## config.mk

```make
export PLATFORM = ihp-sg13g2
export DESIGN_NAME = coeff_sequencer
export DESIGN_NICKNAME = d
export VERILOG_FILES = /design/src/rtl/coeff_sequencer.sv
export SDC_FILE = /design/constraint.sdc
export NUM_CORES = 1
export LEC_CHECK = 0
export BUFFER_PORTS_ARGS = -buffer_cell sg13g2_buf_2
export CAP_MARGIN = 20
export CORE_ASPECT_RATIO = 0.6
export CORE_UTILIZATION = 31
export CTS_CLUSTER_DIAMETER = 150
export CTS_CLUSTER_SIZE = 5
export DETAILED_ROUTE_END_ITERATION = 12
export PLACE_DENSITY = 0.44
export SLEW_MARGIN = 0
export SYNTH_ARGS = -nofsm -noshare
export SYNTH_HDL_FRONTEND = slang
export SYNTH_SLANG_ARGS = --single-unit
export TNS_END_PERCENT = 10
```

## constraint.sdc

```tcl
create_clock -name clk -period 16.58 [get_ports clk]
set_input_delay 3.316 -clock clk [delete_from_list [all_inputs] [get_ports clk]]
set_output_delay 3.316 -clock clk [all_outputs]
set_load 0.02 [all_outputs]
```

## src/rtl/coeff_sequencer.sv

```systemverilog
// rtl/coeff_sequencer.sv - coefficient register file with handshaked readout, descending by default
// Optional macro COEFF_ASCEND_EN adds the ascend input for index 0..degree readout order.
module coeff_sequencer #(
  parameter int WIDTH  = 32,
  parameter int NCOEFF = 11,
  parameter int IDXW   = 4
) (
  input  logic             clk,
  input  logic             GlobalReset,
  input  logic             wr_en,
  input  logic [IDXW-1:0]  wr_addr,
  input  logic [WIDTH-1:0] wr_data,
  input  logic             start,
  input  logic [IDXW-1:0]  degree,
`ifdef COEFF_ASCEND_EN
  input  logic             ascend,
`endif
  input  logic             ready,
  output logic [WIDTH-1:0] coeff,
  output logic [IDXW-1:0]  coeff_idx,
  output logic             coeff_valid,
  output logic             coeff_last,
  output logic             busy,
  output logic             done,
  output logic             wr_drop
);

  typedef enum logic [1:0] {S_IDLE, S_RUN, S_DONE} state_t;

  // One extra bit so NCOEFF == 2^IDXW still compares correctly.
  localparam logic [IDXW:0]   LP_NCOEFF  = (IDXW+1)'(NCOEFF);
  localparam logic [IDXW-1:0] LP_MAX_IDX = IDXW'(NCOEFF - 1);

  state_t           r_state;
  logic [WIDTH-1:0] r_coef [NCOEFF];
  logic             r_asc;
  logic [IDXW-1:0]  r_deg;

  logic             w_start_asc;
  logic             w_wr_ok;
  logic             w_first_last;
  logic             w_next_last;
  logic [IDXW-1:0]  w_deg;
  logic [IDXW-1:0]  w_first;
  logic [IDXW-1:0]  w_next;

  always_comb begin
`ifdef COEFF_ASCEND_EN
    w_start_asc = ascend;
`else
    w_start_asc = 1'b0;
`endif
    w_deg        = ({1'b0, degree} >= LP_NCOEFF) ? LP_MAX_IDX : degree;
    w_first      = w_start_asc ? '0 : w_deg;
    w_first_last = (w_deg == '0);
    w_next       = r_asc ? (coeff_idx + IDXW'(1)) : (coeff_idx - IDXW'(1));
    w_next_last  = r_asc ? (w_next == r_deg) : (w_next == '0);
    w_wr_ok      = (r_state == S_IDLE) && ({1'b0, wr_addr} < LP_NCOEFF);
  end

  always_ff @(posedge clk or posedge GlobalReset) begin
    if (GlobalReset) begin
      r_state     <= S_IDLE;
      for (int k = 0; k < NCOEFF; k++) r_coef[k] <= '0;
      r_asc       <= 1'b0;
      r_deg       <= '0;
      coeff       <= '0;
      coeff_idx   <= '0;
      coeff_valid <= 1'b0;
      coeff_last  <= 1'b0;
      busy        <= 1'b0;
      done        <= 1'b0;
      wr_drop     <= 1'b0;
    end else begin
      done    <= 1'b0;
      wr_drop <= 1'b0;
      if (wr_en) begin
        if (w_wr_ok) r_coef[wr_addr] <= wr_data;
        else         wr_drop <= 1'b1;
      end
      case (r_state)
        S_IDLE: begin
          // The first beat reads the array before this edge's write lands.
          if (start) begin
            r_state     <= S_RUN;
            r_asc       <= w_start_asc;
            r_deg       <= w_deg;
            coeff       <= r_coef[w_first];
            coeff_idx   <= w_first;
            coeff_valid <= 1'b1;
            coeff_last  <= w_first_last;
            busy        <= 1'b1;
          end
        end
        S_RUN: begin
          if (ready) begin
            if (coeff_last) begin
              r_state     <= S_DONE;
              coeff_valid <= 1'b0;
              coeff_last  <= 1'b0;
              busy        <= 1'b0;
              done        <= 1'b1;
            end else begin
              coeff      <= r_coef[w_next];
              coeff_idx  <= w_next;
              coeff_last <= w_next_last;
            end
          end
        end
        S_DONE:  r_state <= S_IDLE;
        default: r_state <= S_IDLE;
      endcase
    end
  end

endmodule

```

# Word level (Yosys, flattened, before mapping)
# Cells that the tools add are included.
[word_totals] reg_bits=394 word_cells=79 out_inout_bits=41 input_bits=45
[classes] n_reduce_logical=11 eq_ne=5 bitwise_logic=3 add_sub_neg=1 mux=35 order_cmp=6
[ops] op="352-bit bitwise mux" n=1
[ops] op="32-bit binary-select mux with 4-bit select" n=2
[ops] op="32-bit two-way mux" n=8
[ops] op="32-bit demux with 4-bit select" n=1
[ops] op="32-bit case mux with 2 select lines" n=1
[ops] op="4-bit two-way mux" n=4
[ops] op="5-bit >= comparator, second input constant" n=3
[ops] op="4-bit inverter with 5-bit output" n=3
[ops] op="1-bit two-way mux" n=11
[ops] op="4-bit zero test" n=2
[ops] op="2-bit inequality test, second input constant" n=4
[ops] op="4-bit case mux with 2 select lines" n=1
[ops] op="4-bit AND reduction" n=2
[ops] op="2-bit two-way mux" n=3
[ops] op="3-bit AND reduction" n=2
[ops] op="5-bit by 1-bit < comparator with 1-bit output, second input constant" n=1
[ops] op="4-bit >= comparator, second input constant" n=1
[ops] op="4-bit < comparator, second input constant" n=1
[ops] op="1-bit case mux with 2 select lines" n=2
[ops] op="2-bit case mux with 2 select lines" n=1
[ops] op="4-bit by 1-bit subtractor with 4-bit output, second input constant" n=1
[ops] op="2-bit by 1-bit == test with 1-bit output, second input constant" n=1
[ops] op="1-bit logical AND" n=2
[ops] op="2-bit zero test" n=1
[ops] op="other kinds (2)" n=2

# Depth between registers and ports, before layout
# Gate-level depths: netlist of run 1.
[depth] ltp_word=8 mapped_depth=10 depth_no_buf=6

# Worst setup path before layout of run 1
# No wires, ideal clock.
[synth_timing] path_type="input-to-reg" start="input port degree[2]" end="register coeff[9]" t_arrival_ns=4.115 path_slack_ns=12.341 setup_ns=0.124 stages=9 path_buffers=4 t_required_ns=16.456 path_cell_list="buf_8 -> buf_8 -> buf_4 -> a21o_1 -> buf_4 -> o21ai_1 -> a221oi_1 -> nor4_2 -> a21oi_2"
[synth_between] elab_chain_cells=8
[synth_rtl] element="from (decl)" line_no="14" text="input logic [IDXW-1:0] degree,"
[synth_rtl] element="4-bit >= comparator" line_no="53" text="w_deg = ({1'b0, degree} >= LP_NCOEFF) ? LP_MAX_IDX : degree;"
[synth_rtl] element="4-bit two-way mux (*)" line_no="53"
[synth_rtl] element="4-bit inverter with 5-bit output (implied by the code) (*)" line_no="88" text="coeff <= r_coef[w_first];"
[synth_rtl] element="32-bit binary-select mux with 4-bit select (*)" line_no="88"
[synth_rtl] element="32-bit two-way mux (implied by the code) (*) (2 in a row)" line_no="88"
[synth_rtl] element="32-bit two-way mux (*)" line_no="84" text="if (start) begin"
[synth_rtl] element="32-bit case mux with 2 select lines (*)" line_no="81" text="case (r_state)"
[synth_rtl] element="to (signal assigned)" line_no="88"
[synth_rtl] element="to (signal assigned)" line_no="104" text="coeff <= r_coef[w_next];"
[synth_rtl] element="to (decl)" line_no="19" text="output logic [WIDTH-1:0] coeff,"
# Mark *: on every way between the ends. The rest lies on a longest branch, timed or not. The select of a mux whose other input is x is not followed.
# A chain may end at the register's enable or synchronous reset.

# Worst setup path in the final report of run 1
[layout_timing] start="input port wr_addr[3]" end="register r_coef[132] (netlist name)"
[layout_between] elab_chain_cells=6 elab_cells_between_ends=10 cone_classes="order compare (3); mux (3); bitwise (1); reduce/logical (3)"
[layout_rtl] element="from (decl)" line_no="11" text="input logic [IDXW-1:0] wr_addr,"
[layout_rtl] element="4-bit inverter with 5-bit output (implied by the code)" line_no="78" text="if (w_wr_ok) r_coef[wr_addr] <= wr_data;"
[layout_rtl] element="5-bit >= comparator (implied by the code) or 5-bit by 1-bit < comparator with 1-bit output (tied branches)" line_no="78"
[layout_rtl] element="1-bit logical AND (implied by the code)" line_no="78"
[layout_rtl] element="32-bit two-way mux (implied by the code)" line_no="78"
[layout_rtl] element="32-bit demux with 4-bit select" line_no="78"
[layout_rtl] element="352-bit bitwise mux" line_no="78"
[layout_rtl] element="to (signal, indexed assignment)" line_no="78"
[layout_rtl] element="to (decl)" line_no="35" text="logic [WIDTH-1:0] r_coef [NCOEFF];"
# Parallel ways exist; a longest one is shown, timed or not.

==> results.tsv, run 1 <==
metric	value	unit
WL final	107	mm
Worst EP arrival	5810	ps
crit path kind	input port to register	
drt drc	0	
Overflow after GRT	0	
final cycle utilization of the critical path	33.8	%
worst hold-check path type	register to register	
die height	315	um
Area Overhead vs Synth	9.42	%
Total GRT Usage	8.68	%
Routed Antenna Nets	0	
# H-tree levels	4	
global placement routability congestion	0.465	
Peak VDD IR	855	uV
Yosys cell types	34	
I/O Buffers	85	
Cell Area, Synth	40500	sq um
sequential share of the synthesized area	47.7	%
CTS tree	built	
Clock Sinks	394	
Tot Pwr	4.49	mW
Syn Area/Cell	20.5	sq um
Placed Cells incl. Taps	2133	
Syn Nets	2017	
die width	501	um
RSZ-0062 raised after global routing	false	
DRT Pass-1 Iters	5	
CTS-repair resized insts	0	
post-route cell area	44300	sq um
Critical Path RT	16780	ps
Static Leak	5580	nW
final hold viol count	0	
# hold bufs at CTS	0	
Cells after Synth	1972	
pins over their slew limit	0	
min Tclk post-route	5610	ps
Crit path largest cell delay	590	ps
number of global-route vias before repair	17900	
antenna cell count	0	
I/O Pins	86	
most frequent CP cell	buf_1	
postcts setup bufs	0	
Final setup viols	0	
Starting DRT DRC Count	767	
Clock Path Buffers	3	
crit path cell chain	buf_2 -> inv_1 -> nand4_1 -> nor2_1 -> buf_1 -> buf_1 -> buf_1 -> buf_1 -> mux2_1	
failing checks	fanout limit	
CP bufs+invs	6	
kind of cell adding the most delay to the critical path	buffers and inverters	
Synth Register Bits	394	
DP HPWL	79.7	mm
initial antenna violation count	0	
clock transition at the registers of the reported paths	20	ps
Slowest-stage cell, CP	nor2_1	
nets	2276	
Die ar.	158000	sq um
# Max-Cap Violations	0	
fin cells	2231	
Vias per Instance	7.41	
CTS Root Cell	buf_16	
row count	73	
Clock Skew	7.13	ps
Clock Latency Late Sink	330	ps
worst slack at placement	10590	ps
startpoint type of the worst setup path	input port	
worst reg-to-reg setup slack	13590	ps
Placed Area	39900	sq um
Setup WS post-layout	10970	ps
Yosys warning count	1	
Starting Density	31.5	%
CORE AREA	129000	sq um
CP Capture Type	register	
Well Taps	0	
Slew headroom	70.0	%
Slew @ Worst Pin	751	ps
via count	16500	
max-fanout violation count	1	
maximum clock rate	178	MHz
largest net degree at the start of global routing	17	
setup TNS	0	ps
status	finished, violations left	
first-pass GRT wire length	154	mm
worst-path fanout max	8	
PwrDens	101	nW/um^2
ratio of cells with drive above 1 in the final layout	10.8	%
CTS buffer count	96	
routed length per placed instance	48.1	um
[final timing paths]
path	from	end	depth (start not counted)
min in group asynchronous	GlobalReset	r_coef[216]	2
min	busy	busy	2
min reg2reg	busy	busy	2
max	wr_addr[3]	r_coef[132]	9
max in group asynchronous	GlobalReset	r_coef[238]	9
max reg2reg	coeff_idx[0]	coeff[2]	12
[through the flow]
| step | hold slack (ps) | util, % |
|---|---|---|
| after floorplan | 290 | - |
| after global placement | 303 | 31.0 |
| after detailed placement | 306 | 31.0 |
| after CTS | 313 | 34.4 |
| after global routing | 324 | 34.4 |
| final | 308 | 34.4 |
[routing by layer]
layer | vias to the layer above | wire (um) | global-route usage [%]
Metal2 | 8191 | 48300 | 17.9
Metal4 | 4 | 2360 | 0.0741
Metal5 | - | 112 | 0.0300
Metal3 | 381 | 56600 | 16.7
Metal1 | 7964 | - | -
[layout by cell type, fill, tap and decap left out, types with 21 or more instances in the layout]
| cell type | count |
|---|---|
| a21oi_1 | 74 |
| a21oi_2 | 24 |
| a221oi_1 | 93 |
| a22oi_1 | 62 |
| buf_1 | 298 |
| buf_16 | 97 |
| buf_2 | 85 |
| dfrbpq_1 | 394 |
| inv_1 | 64 |
| mux2_1 | 425 |
| mux4_1 | 32 |
| nand2_1 | 117 |
| nand2b_1 | 80 |
| nor2_1 | 68 |
| nor4_2 | 21 |
| o21ai_1 | 228 |
[state kept, by name, summed over array words and instances, names as in the netlist]
name        count
wr_drop         1
coeff          32
r_state         2
done            1
busy            1
coeff_last      1
r_coef        352
coeff_idx       4
[cells in the mapped netlist (all sizes together)]
master	number	area, sq um
a221oi	93	1350
or3	3	38.1
nor2	70	515
nand2	121	893
a21o	2	25.4
nor2b	16	152
a21oi	98	1020
buf	222	3530
mux4	32	1220
nand3b	3	38.1
inv	64	350
or2	11	99.8
nand4	4	43.5
and2	10	90.7
nor3	8	94.3
o21ai	228	2070
mux2	425	7710
nand2b	83	769
a22oi	62	673
nor4	22	468
xnor2	1	14.5
dfrbpq	394	19300
[worst reg2reg max path, delay by kind of cell (launching register included)]
family / cells / stage delay (ps)
multiplexers: 2 / 400
flip-flops: 1 / 270
AO/OA/AOI/OAI: 1 / 60
AND/OR/NAND/NOR: 1 / 50
buffers and inverters: 8 / 2090
[where the power goes]
group	internal, mW	switching [mW]
combinational	0.565	0.567
sequential	1.90	0.240
clock	0.847	0.368
total	3.31	1.17
[layout make-up]
type	count	area [sq um]
fillers	8020	84300
flip-flops and latches	394	19300
multi-input cells	1292	17300
clock buffers	97	4400
repair buffers	383	2930
inverters	64	350
clock inverters	1	5.44
[kinds of logic (layout without fill, tap and decap cells)]
group,Yosys count,in the layout,synth area share (%)
compound gates,483,483,12.7
xor+xnor,1,1,0.0359
buf+inv,286,545,9.58
flops,394,394,47.7
mux,457,457,22.1
simple gates,351,351,7.91
No activity file was read; power rests on OpenSTA's default activity.
==> run 2, diff against run 1 <==
- clock period: 16.58 -> 5.74 ns (I/O delays scaled with it)
==> run 2 against run 1 <==
  * The flow still finishes with violations (fanout limit)
  * Sequential cell count is the same
  * Sequential share of layout area about the same
  * Critical endpoint is now coeff[2]
  * Register-to-register slack got worse by 11000 ps
  * Cell count increased by 0.27%
  * Clock power increased to 2.9 times the previous value
  * Non-clock buffer count rose by 6
  * Highest routed layer unchanged
  * First-iteration DRC count increased by 8.2%
  * Hold slack got worse by 2.7 ps
  * Combinational power rose to 2.9 times the previous value
  * Clock skew barely moved
  * Design area increased by 0.11%
==> results.tsv, run 2 (synthesis results as in run 1) <==
metric	value	unit	change
clock power share	27.1	%	about the same
final hold viol count	0		unchanged
Critical Path RT	5950	ps	-10,830 ps
Die ar.	158000	sq um	unchanged
number of global-route vias before repair	17800		-0.27%
worst hold-check path type	register to register		
die width	501	um	unchanged
crit path cell chain	buf_2 -> buf_1 -> buf_1 -> and2_1 -> buf_1 -> buf_1 -> buf_1 -> buf_1 -> a221oi_1 -> nor4_2 -> a21oi_2		
startpoint type of the worst setup path	input port		
Pint	9.56	mW	+190%
CORE AREA	129000	sq um	unchanged
min Tclk post-route	3140	ps	
Starting Density	31.5	%	unchanged
crit path kind	input port to register		
setup TNS	0	ps	unchanged
Peak VDD IR	3230	uV	+280%
Tot Pwr	12.9	mW	+190%
Clock Latency Late Sink	330	ps	about the same
wire length on Metal2	48.0	mm	-0.61%
Clock Sinks	394		unchanged
Reg-to-Reg End	coeff[2]		
Well Taps	0		unchanged
Static Leak	5580	nW	about the same
Crit. Startpoint	degree[0]		
WP depth	11		+2
die height	315	um	unchanged
Final Hold Slack	305	ps	-2.73 ps
worst r2r src	coeff_idx[0]		
nets	2282		+0.26%
Area Overhead vs Synth	9.55	%	
switching part of the total	26.1	%	-0.095 points
Slew @ Worst Pin	641	ps	-111 ps
Gate power share	25.3	%	about the same
postcts setup bufs	0		unchanged
pins over their slew limit	0		unchanged
crit path capture	coeff[2]		
global placement routability congestion	0.466		+0.30%
CP Capture Type	register		
worst-path fanout max	8		unchanged
# H-tree levels	4		unchanged
Worst EP arrival	3350	ps	-2460 ps
most frequent CP cell	buf_1		
routed length per placed instance	47.5	um	-1.3%
ratio of cells with drive above 1 in the final layout	11.0	%	+0.15 points
DP HPWL	79.6	mm	-0.22%
Filler cells	8019		-0.012%
Vias per Instance	7.31		-1.4%
Final setup viols	0		unchanged
# Max-Cap Violations	0		unchanged
first-pass GRT wire length	152	mm	-0.79%
initial antenna violation count	0		unchanged
CTS-repair resized insts	0		unchanged
antenna cell count	0		unchanged
Top Registers	r_coef x352, coeff x32, coeff_idx x4		
kind of cell adding the most delay to the critical path	buffers and inverters		
maximum clock rate	318	MHz	
clock transition at the registers of the reported paths	20	ps	about the same
WL final	106	mm	-1.0%
Slew headroom	74.5	%	+4.4 points
Clock Skew	7.11	ps	-0.0248 ps
Biggest register	r_coef		
max-fanout violation count	1		unchanged
Reg area	19300	sq um	unchanged
Overflow after GRT	0		unchanged
Routed Antenna Nets	0		unchanged
DRT Pass-1 Iters	5		unchanged
Starting DRT DRC Count	830		+8.2%
Largest register FFs	352		unchanged
Reg power frac	47.6	%	about the same
CTS tree	built		
Metal4 wire len	1.99	mm	-15%
Crit path largest cell delay	290	ps	-300 ps
I/O Buffers	85		unchanged
Total GRT Usage	8.62	%	-0.062 points
CTS Root Cell	buf_16		
most frequent cells in the layout	425 x mux2_1, 394 x dfrbpq_1, 301 x buf_1, 228 x o21ai_1, 117 x nand2_1		
Clock Path Buffers	3		unchanged
multi-input gate area in the final layout	17300	sq um	unchanged
CP bufs+invs	7		+1
PwrDens	292	nW/um^2	+190%
I/O Pins	86		unchanged
status	finished, violations left		
Slowest-stage cell, CP	buf_1		
# hold bufs at CTS	0		unchanged
largest net degree at the start of global routing	17		unchanged
RSZ-0062 raised after global routing	false		
Sw Pwr	3.37	mW	+190%
row count	73		unchanged
worst reg-to-reg setup slack	2730	ps	-10,860 ps
commonest non-fill, non-tap cell in the layout	mux2_1		
Worst Reg-to-Reg Cells	11		-1
drt drc	0		unchanged
via count	16400		-1.1%
CTS buffer count	96		unchanged
failing checks	fanout limit		
Metal3 wire length	56.3	mm	-0.57%
final cycle utilization of the critical path	54.7	%	
run 2: changes by cell type in the layout (fill, tap and decap cells not counted):
| cell | before | now |
|---|---|---|
| buf_1 | 298 | 301 |
| inv_1 | 64 | 63 |
| inv_2 | 1 | 2 |
| buf_2 | 85 | 88 |
run 2: worst min-delay path by stage:
stage | from | depth (start not counted) | end | slack, ps
2_1_floorplan | r_coef[191] | 2 | r_coef[191] | 290
3_3_place_gp | busy | 2 | busy | 300
3_5_place_dp | coeff[18] | 2 | coeff[18] | 310
4_1_cts | coeff[18] | 2 | coeff[18] | 310
5_1_grt | r_coef[287] | 1 | r_coef[287] | 320
6_report | coeff[18] | 2 | coeff[18] | 310
run 2: metrics by stage:
step	instances	utilization, %	setup slack (ps)	cell area, sq um
after global routing	2237	34.5	2520	44300
final	2237	34.5	2600	44300
after detailed placement	2139	31.0	2290	39900
after global placement	2139	31.0	2330	39900
after floorplan	1972	-	1040	40500
after CTS	2237	34.5	2690	44300
run 2: power groups by stage:
stage	registers, mW	logic (mW)	clock network [mW]
floorplan	6.02	2.56	0
global placement	6.17	3.26	0
detailed placement	6.17	3.26	0
CTS	6.16	3.27	3.51
global route	6.28	3.56	3.64
finish	6.16	3.28	3.51
run 2: area by class of cell:
cell class                 instances  share of cell area (%)
sequential                       394                    43.5
multi-input combinational       1292                    39.0
clock buffer                      97                    9.93
timing repair buffer             389                    6.73
inverter                          64                   0.794
clock inverter                     1                  0.0123
run 2: metal layers:
metal	track usage [%]	part of all wire [%]	vias up
Metal2	17.8	45	8041
Metal5	0	0.0075	-
Metal1	-	-	7982
Metal4	0.0926	1.9	2
Metal3	16.6	53	325
run 2: worst min-delay path, delay by kind of cell (launching register included):
kind / cells / cell delay [ps]
AO/OA/AOI/OAI: 1 / 30
flip-flops: 1 / 180
AND/OR/NAND/NOR: 1 / 60
==> run 3, diff against run 2 <==
- PLACE_DENSITY: 0.44 -> 0.46
- clock period: 5.74 -> 2.8 ns (I/O delays scaled with it)
==> run 3 against run 2 <==
  * The flow still finishes with violations (fanout limit)
  * Via count up 2.8%
  * Clock-buffer cell count stayed put
  * Register-to-register slack worse by 2100 ps
  * Die area unchanged
  * Critical endpoint is now coeff_idx[0]
  * Highest routed layer unchanged
==> results.tsv, run 3 (synthesis results as in run 1) <==
metric	value	unit	change
DP HPWL	82.9	mm	+4.2%
CTS buffer count	96		unchanged
Starting DRT DRC Count	875		+5.4%
I/O Pins	86		unchanged
die width	501	um	unchanged
# hold bufs at CTS	0		unchanged
global placement routability congestion	0.473		+1.5%
setup TNS	0	ps	unchanged
Filler cells	8019		unchanged
final cycle utilization of the critical path	80.5	%	
Final setup viols	0		unchanged
routed length per placed instance	48.2	um	+1.4%
Clock Path Buffers	3		unchanged
die height	315	um	unchanged
first-pass GRT wire length	156	mm	+2.6%
drt drc	0		unchanged
Well Taps	0		unchanged
Largest register FFs	352		unchanged
PwrDens	597	nW/um^2	+100%
largest net degree at the start of global routing	17		unchanged
Die ar.	158000	sq um	unchanged
Placed Area	40400	sq um	+1.3%
Overflow after GRT	0		unchanged
final hold viol count	0		unchanged
Top Registers	r_coef x352, coeff x32, coeff_idx x4		
most frequent cells in the layout	425 x mux2_1, 394 x dfrbpq_1, 306 x buf_1, 228 x o21ai_1, 123 x buf_2		
post-route cell area	44900	sq um	+1.2%
# Max-Cap Violations	0		unchanged
Area Overhead vs Synth	10.8	%	
Clock Sinks	394		unchanged
Vias per Instance	7.35		+0.56%
Total GRT Usage	8.89	%	+0.27 points
ratio of cells with drive above 1 in the final layout	12.6	%	+1.7 points
initial antenna violation count	0		unchanged
commonest non-fill, non-tap cell in the layout	mux2_1		
Biggest register	r_coef		
maximum clock rate	444	MHz	
Clock Latency Late Sink	330	ps	about the same
worst reg-to-reg setup slack	640	ps	-2090 ps
Crit. Startpoint	coeff_idx[0]		
crit path kind	register to output port		
Slew @ Worst Pin	658	ps	+17.0 ps
worst-path fanout max	8		unchanged
worst hold-check path type	register to register		
Reg-to-Reg End	coeff[16]		
pins over their slew limit	0		unchanged
row count	73		unchanged
Worst Reg-to-Reg Cells	9		-2
worst r2r src	coeff_idx[0]		
CORE AREA	129000	sq um	unchanged
Peak VDD IR	8530	uV	+160%
Critical Path RT	2240	ps	-3710 ps
WL final	110	mm	+3.7%
Static Leak	5540	nW	-0.59%
min Tclk post-route	2250	ps	
postcts setup bufs	0		unchanged
startpoint type of the worst setup path	register		
failing checks	fanout limit		
CTS-repair resized insts	0		unchanged
clock transition at the registers of the reported paths	20	ps	about the same
DRT Pass-1 Iters	5		unchanged
CP Capture Type	output port		
via count	16800		+2.8%
crit path capture	coeff_idx[0]		
max-fanout violation count	2		+1
Worst EP arrival	1690	ps	-1660 ps
Starting Density	31.5	%	unchanged
Slew headroom	73.8	%	-0.68 points
number of global-route vias before repair	18000		+0.83%
final design utilization	34.9	%	+0.41 points
I/O Buffers	85		unchanged
CTS Root Cell	buf_16		
# H-tree levels	4		unchanged
RSZ-0062 raised after global routing	false		
status	finished, violations left		
CTS tree	built		
Clock Skew	9.07	ps	+1.97 ps
nets	2330		+2.1%
Routed Antenna Nets	0		unchanged
## run 3: changes by cell type in the layout (fill, tap and decap cells not counted), sizes merged
cell       before  now
buf           486  534
antennanp       0    1
## run 3: where the power goes
group / total, mW / switching, mW / internal (mW)
clock: 7.24 / 2.22 / 5.02
combinational: 6.87 / 3.43 / 3.44
sequential: 12.7 / 1.43 / 11.2
total: 26.8 / 7.08 / 19.7
## run 3: how the worst min path moves through the flow
stage / start / end / slack (ps) / cells after the start
after floorplan: r_coef[191] / r_coef[191] / 290 / 2
after global placement: busy / busy / 290 / 2
after detailed placement: coeff[0] / coeff[0] / 300 / 2
after CTS: coeff[0] / coeff[0] / 310 / 2
after global routing: r_coef[284] / r_coef[284] / 330 / 1
final: coeff[0] / coeff[0] / 300 / 2
## run 3: final cells by class
cell class	count	area [sq um]	share of cell area, %
multi-input cells	1292	17300	38.5
inverters	64	356	0.793
diodes	1	5.44	0.0121
repair buffers	437	3500	7.80
flip-flops and latches	394	19300	43.0
clock buffers	97	4400	9.81
clock inverters	1	5.44	0.0121
## run 3: critical path: stages, from the launching register on
cell	delay (ps)
dfrbpq_1	240
buf_2	170
buf_1	240
buf_1	300
buf_1	260
buf_2	160
## run 3: metal layers
metal / global-route usage, % / vias up / wire length, um
Metal1: - / 8085 / -
Metal2: 17.9 / 8319 / 48500
Metal3: 17.5 / 396 / 59400
Metal4: 0.0529 / 2 / 2300
Metal5: 0 / - / 14
## run 3: stage by stage
step | hold slack (ps) | setup slack, ps | total power, mW | instances
after global routing | 325 | 409 | 27.8 | 2285
final | 304 | 547 | 26.8 | 2286
after global placement | 294 | 486 | 19.5 | 2187
after CTS | 307 | 473 | 26.7 | 2285
after floorplan | 290 | 330 | 17.5 | 1972
after detailed placement | 300 | 486 | 19.5 | 2187
